===== src/rtl/timer_counter.sv =====
// Memory-mapped down-counting timer with one-shot and auto-reload modes.
// Three software-visible registers sit in a 16-byte window at BASE:
//   +0 CTRL   {IM, Mode[1:0], Enable}
//   +4 PRESET reload value, sampled only when the FSM enters LOAD
//   +8 COUNT  live counter value, read-only
//   +C reserved, reads 0
// IRQ is a level output, the interrupt flag gated by CTRL.IM.
module timer_counter #(
    parameter logic [31:0] BASE = 32'h0000_7F00
) (
    input  logic        clk,
    input  logic        reset,
    input  logic [31:0] Addr,
    input  logic [3:0]  ByteEn,
    input  logic [31:0] Din,
    output logic [31:0] Dout,
    output logic        IRQ
);

    typedef enum logic [1:0] {
        S_IDLE = 2'd0,
        S_LOAD = 2'd1,
        S_CNT  = 2'd2,
        S_INT  = 2'd3
    } state_t;

    localparam logic [1:0] OFF_CTRL   = 2'd0;
    localparam logic [1:0] OFF_PRESET = 2'd1;
    localparam logic [1:0] OFF_COUNT  = 2'd2;
    localparam logic [1:0] MODE_RELOAD = 2'b01;

    state_t      r_state;
    logic [3:0]  r_ctrl;
    logic [31:0] r_preset;
    logic [31:0] r_count;
    logic        r_irq_flag;

    logic        w_sel;
    logic        w_we;
    logic        w_wr_ctrl;
    logic        w_wr_preset;
    logic [1:0]  w_off;
    logic        w_enable;
    logic [1:0]  w_mode;
    logic        w_im;
    logic        w_count_gt1;
    logic        w_unused_addr;

    // The two low address bits are byte lanes; word registers ignore them.
    assign w_unused_addr = ^Addr[1:0];

    // Window decode and write qualification: only full-word stores count.
    assign w_off       = Addr[3:2];
    assign w_sel       = (Addr[31:4] == BASE[31:4]);
    assign w_we        = w_sel && (ByteEn == 4'b1111);
    assign w_wr_ctrl   = w_we && (w_off == OFF_CTRL);
    assign w_wr_preset = w_we && (w_off == OFF_PRESET);

    assign w_enable    = r_ctrl[0];
    assign w_mode      = r_ctrl[2:1];
    assign w_im        = r_ctrl[3];
    assign w_count_gt1 = (r_count > 32'd1);

    // Holds the reload value; only software changes it, the FSM just samples it.
    always_ff @(posedge clk) begin
        if (!reset) begin
            r_preset <= 32'd0;
        end else if (w_wr_preset) begin
            r_preset <= Din;
        end
    end

    // Counter FSM plus CTRL and the interrupt flag; a software CTRL write
    // is applied last so it overrides anything the FSM did that cycle.
    always_ff @(posedge clk) begin
        if (!reset) begin
            r_state    <= S_IDLE;
            r_ctrl     <= 4'd0;
            r_count    <= 32'd0;
            r_irq_flag <= 1'b0;
        end else begin
            case (r_state)
                S_IDLE: begin
                    if (w_enable) begin
                        r_state <= S_LOAD;
                    end
                end
                S_LOAD: begin
                    r_count <= r_preset;
                    r_state <= S_CNT;
                end
                S_CNT: begin
                    if (!w_enable) begin
                        r_state <= S_IDLE;
                    end else if (w_count_gt1) begin
                        r_count <= r_count - 32'd1;
                    end else begin
                        // Covers COUNT of 1 and 0, so a zero preset
                        // expires at once and the counter cannot wrap.
                        r_count    <= 32'd0;
                        r_irq_flag <= 1'b1;
                        r_state    <= S_INT;
                    end
                end
                S_INT: begin
                    if (w_mode == MODE_RELOAD) begin
                        r_irq_flag <= 1'b0;
                    end else begin
                        // One-shot: stop and leave the flag up for software.
                        r_ctrl[0] <= 1'b0;
                    end
                    r_state <= S_IDLE;
                end
                default: begin
                    r_state <= S_IDLE;
                end
            endcase

            if (w_wr_ctrl) begin
                r_ctrl     <= Din[3:0];
                r_irq_flag <= 1'b0;
            end
        end
    end

    // Read mux, selected by word offset regardless of byte enables.
    always_comb begin
        Dout = 32'd0;
        case (w_off)
            OFF_CTRL:   Dout = {28'd0, r_ctrl};
            OFF_PRESET: Dout = r_preset;
            OFF_COUNT:  Dout = r_count;
            default:    Dout = 32'd0;
        endcase
    end

    assign IRQ = w_im & r_irq_flag;

endmodule


===== config.mk =====
export PLATFORM = asap7
export DESIGN_NAME = timer_counter
export DESIGN_NICKNAME = d
export VERILOG_FILES = /design/src/rtl/timer_counter.sv
export SDC_FILE = /design/constraint.sdc
export NUM_CORES = 1
export LEC_CHECK = 0
export ABC_AREA = 0
export BUFFER_PORTS_ARGS = -buffer_cell BUFx4_ASAP7_75t_R
export CAP_MARGIN = 5
export CORE_MARGIN = 1
export CORE_UTILIZATION = 51
export CORNER = BC
export CTS_CLUSTER_DIAMETER = 40
export DETAILED_ROUTE_END_ITERATION = 16
export PLACE_DENSITY = 0.9
export SKIP_CTS_REPAIR_TIMING = 1
export SLEW_MARGIN = 25
export SYNTH_ARGS = -nofsm -noshare
export SYNTH_HDL_FRONTEND = slang
export SYNTH_SLANG_ARGS = --single-unit

===== constraint.sdc =====
# times in ps, capacitances in fF
create_clock -name clk -period 220 [get_ports clk]
set_clock_uncertainty 15 [all_clocks]
set_input_delay 44 -clock clk [delete_from_list [all_inputs] [get_ports clk]]
set_output_delay 44 -clock clk [all_outputs]
set_load 1 [all_outputs]

# Word-level counts from Yosys, hierarchy flattened
# Cells that the tools add are included.
dict set report totals {
  reg_bits 71
  latch_bits 0
  ramBits 0
  rom_bits 0
  in_bits 70
  elab_cells 52
  memories 0
}
dict set report op_classes {
  addsub 1
  n_mul 0
  div 0
  n_lt_le_gt_ge 1
  eq_ne 14
  shifts 0
  mux 15
  n_bitwise 2
  n_reduce_logical 13
}
# cell n
set op_table {}
lappend op_table {{32-bit case mux with 3 select lines} 1}
lappend op_table {{32-bit two-way mux} 2}
lappend op_table {{32-bit case mux with 2 select lines} 1}
lappend op_table {{32-bit by 1-bit > comparator with 1-bit output, second input constant} 1}
lappend op_table {{32-bit by 1-bit subtractor with 32-bit output, second input constant} 1}
lappend op_table {{28-bit by 11-bit equality test with 1-bit output, second input constant} 1}
lappend op_table {{2-bit inequality test, second input constant} 5}
lappend op_table {{2-bit case mux with 4 select lines} 1}
lappend op_table {{2-bit by 1-bit equality test with 1-bit output, second input constant} 3}
lappend op_table {{2-bit equality test, second input constant} 3}
lappend op_table {{1-bit two-way mux} 6}
lappend op_table {{2-bit two-way mux} 3}
lappend op_table {{2-bit AND reduction} 3}
lappend op_table {{2-bit nonzero test} 3}
lappend op_table {{4-bit equality test, second input constant} 1}
lappend op_table {{2-bit logical NOT} 2}
lappend op_table {{4-bit AND reduction} 1}
lappend op_table {{1-bit logical AND} 3}
lappend op_table {{3-bit inequality test, second input constant} 1}
lappend op_table {{1-bit case mux with 2 select lines} 1}
lappend op_table {{2-bit OR reduction} 1}
lappend op_table {{1-bit AND} 1}
lappend op_table {{1-bit NOT} 1}

# Longest topological paths before layout
dict set report logic_depth {
  ltp_word 5
  ltp_mapped 9
  mapped_depth_nobuf 6
}

# Worst setup path before layout
# OpenSTA, ideal clock, no wires.
dict set report synth_path {
  path_kind {input port to flip-flop}
  from {in Addr[25]}
  to {reg r_preset[10]}
  setup_time_ps 15.2
  arrival_ps 218.8
  slack_ps -29.0
  stages 8
  path_buffers 2
  path_cell_list {OR4x1 OR5x1 OR5x1 OR3x1 BUFx6f BUFx12f NAND2x1 OA211x2}
}
dict set report synth_via {
  elab_chain_cells 3
}
# item line_no
set synth_rtl {}
lappend synth_rtl {{start: declaration} 13} ;# input logic [31:0] Addr,
lappend synth_rtl {{28-bit by 11-bit equality test with 1-bit output} 54} ;# assign w_sel = (Addr[31:4] == BASE[31:4]);
lappend synth_rtl {{1-bit logical AND} 55} ;# assign w_we = w_sel && (ByteEn == 4'b1111);
lappend synth_rtl {{1-bit logical AND} 57} ;# assign w_wr_preset = w_we && (w_off == OFF_PRESET);
lappend synth_rtl {{end signal: assignment} 69} ;# r_preset <= Din;
lappend synth_rtl {{end: declaration} 34} ;# logic [31:0] r_preset;
# No other way between the ends.
# A chain may end at the register's enable or synchronous reset.

# Final worst setup path
dict set report layout_path {
  from {reg r_count[4]}
  to {reg r_count[25]}
}
dict set report layout_via {
  elab_chain_cells 4
  word_cells_on_any_way 5
  classes_between {1 x add/sub; 1 x order compare; 3 x mux}
}
# item line_no
set layout_rtl {}
lappend layout_rtl {{start: declaration} 35} ;# logic [31:0] r_count;
lappend layout_rtl {{start signal: assignment} 89} ;# r_count <= r_preset;
lappend layout_rtl {{start signal: assignment} 96} ;# r_count <= r_count - 32'd1;
lappend layout_rtl {{32-bit by 1-bit subtractor with 32-bit output or 32-bit by 1-bit > comparator with 1-bit output (tied branches)} {96, 62}}
lappend layout_rtl {{32-bit two-way mux (*)} 95} ;# end else if (w_count_gt1) begin
lappend layout_rtl {{32-bit two-way mux (*)} 93} ;# if (!w_enable) begin
lappend layout_rtl {{32-bit case mux with 2 select lines (*)} 82} ;# case (r_state)
# Mark *: on every way between the ends. The rest lies on a longest branch, timed or not. The select of a mux whose other input is x is not followed.

==> metrics <==
outcome=finished, violations left; failing checks=setup timing; CTS tree=done; CP Cell Sequence=AND4x2 -> BUFx3 -> AND4x2 -> AND3x1 -> XNOR2x2 -> AO21x1 -> OA211x2; drt via density=7.55; die width=13.2 µm; Crit path top cell by count=AND4x2; H-tree Lvls=3; sequential share of the synthesized area=32.4%; routability congestion estimate=0.591; area grow syn2layout=32.4%; Initial Util=51.9%; Placed Area=81.2 µm²; post-DR wirelength/cell=2.17 µm; largest net degree at the start of global routing=35; die footprint=174 µm²; CP Class=reg -> reg; Worst Path Buf+Inv=1; Hold WS=3.98 ps; clock slew at reported path FFs=19 ps; Post-synth ARST share=0%; cell taking the most area after synthesis=DFFHQNx1; boundary pin count=103; share of cells above drive strength 1=53.9%; Syn Std Cell Area=63.9 µm²; CP max-delay cell=DFFHQNx2; largest cells by area after synthesis=DFFHQNx1 32%, OA211x2 8.9%, OAI22x1 7.3%; GR Util M2=20.8%; total CTS buffers=9; overall routed net length=1550 µm; min-delay worst type=in -> reg; remaining global-route overflow=0; WP data arrival=258 ps; worst slew pin tran=73.2 ps; dpl hpwl=1190 µm; Worst Setup End Kind=flop; # diodes=0; VDD IR max=6890 µV; # DRC=0; vias in the first global route=5312; Hold Vio Cnt, Final=0; Clock Sinks=71; Longest Clk Path Bufs=2; synth cell count leaders=71 x DFFHQNx1, 50 x NAND2x1, 49 x OA211x2; ys flop type=DFFHQNx1; most common cell in the netlist=DFFHQNx1; Pwr Density=11000 nW/µm²; Clock Latency Late Sink=48 ps; Yosys reg bits=71; I/O Buffers=100; Final nets=698; Synth top area share=32.4%; GRT busiest layer=M3; drt first pass iters=4; period utilization=103%; core area=123 µm²; worst stage delay on the critical path=43 ps; fmax=4410 MHz; Leakage=66.3 nW; final instance area=84.6 µm²; Root Driver=BUFx4; Initial DRC Count=137; total global-route track usage=10.7%; Syn Nets=547; WP data required=251 ps; RSZ-0062 raised after global routing=yes; CP startpoint kind=flop; Max FO, Critical Path=5; CP top delay family=simple AND/OR/NAND/NOR gates; die height=13.2 µm; first-pass GRT wire length=2450 µm; Synth cell types=37; Setup Viol. Count Final=10; Rel. slew slack=77.1%; Setup WS post-layout=-6.98 ps; M4 Use GR=4.27%; Routed Antenna Nets=0; Mapped Cells=477; Synthesis Warnings=1; syn avg cell area=0.134 µm²; M3 usage=22.9%; Final Max Tran Viols=0; Final Critical Period=227 ps; # Max-Cap Violations=0; setup_tns=-32.6 ps; Rows=41; detailed-route via count=5398
sequential cells by signal, summed over array words and instances (netlist names):
signal / count
r_state: 2
r_count: 32
r_irq_flag: 1
r_ctrl: 4
r_preset: 32
final timing paths:
check             startpoint           to  slack (ps)  cells after the start
setup / recovery  r_count[4]  r_count[25]          -7                      7
hold / removal        Din[4]  r_preset[4]           4                      2
setup reg to reg  r_count[4]  r_count[25]          -7                      7
hold reg to reg   r_irq_flag   r_irq_flag          35                      2
final cells by class:
cell class | instances | area, µm²
inverters | 30 | 1.31
repair buffers | 183 | 18.5
clock buffers | 14 | 1.65
fillers | 568 | 38.5
clock inverters | 2 | 0.146
flip-flops and latches | 71 | 20.8
well taps | 82 | 2.39
multi-input cells | 333 | 39.8
stage by stage:
stage                     instances  worst slack (ps)  utilization [%]  power, mW
after global routing            715             -8.20             68.7      0.948
after CTS                       705             -7.70             67.4      0.929
final                           715             -6.98             68.7      0.929
after floorplan                 477             -21.5                -      0.532
after global placement          689             -45.3             66.0      0.583
after detailed placement        689             -50.0             66.0      0.584
cell usage in the layout, fill, tap and decap left out, types with 3 or more instances in the layout:
cell type,synthesis,routed
OR3x1,6,5
AND2x2,11,12
AND3x1,16,16
OAI21x1,7,7
BUFx4f,0,5
AND4x2,7,9
BUFx6f,9,13
INVx1,30,30
DFFHQNx1,71,66
NOR2x1,11,11
AND4x1,17,15
AND5x2,1,5
AO221x1,10,10
XNOR2x2,7,7
OR4x1,6,6
OAI22x1,32,32
AOI211x1,6,6
AND5x1,8,4
OA211x2,49,49
DFFHQNx2,0,5
NAND2x1,50,20
XOR2x2,7,7
BUFx3,9,68
OA21x2,12,12
AO21x1,36,35
AOI221x1,3,3
AOI21x1,18,18
NAND2x2,0,30
BUFx4,0,106
per-layer routing:
layer / share of wire, % / routed length, µm
M2: 32 / 491
M7: 0 / 0
M6: 0 / 0
M3: 52 / 809
M4: 12 / 183
M5: 4.1 / 64
report_power, final:
group          internal (mW)  total (mW)   switching (mW)
sequential             0.484       0.484  0.0000000000837
clock                  0.185       0.363            0.177
combinational         0.0491      0.0822           0.0330
total                  0.719       0.929            0.210
kinds of logic after synthesis:
family | after synthesis | share of synthesized area, %
AO/OA/AOI/OAI | 176 | 33.1
XOR/XNOR | 16 | 4.06
buffers and inverters | 74 | 9.27
flip-flops | 71 | 32.4
AND/OR/NAND/NOR | 140 | 21.1
(Power assumes the default switching activity.)
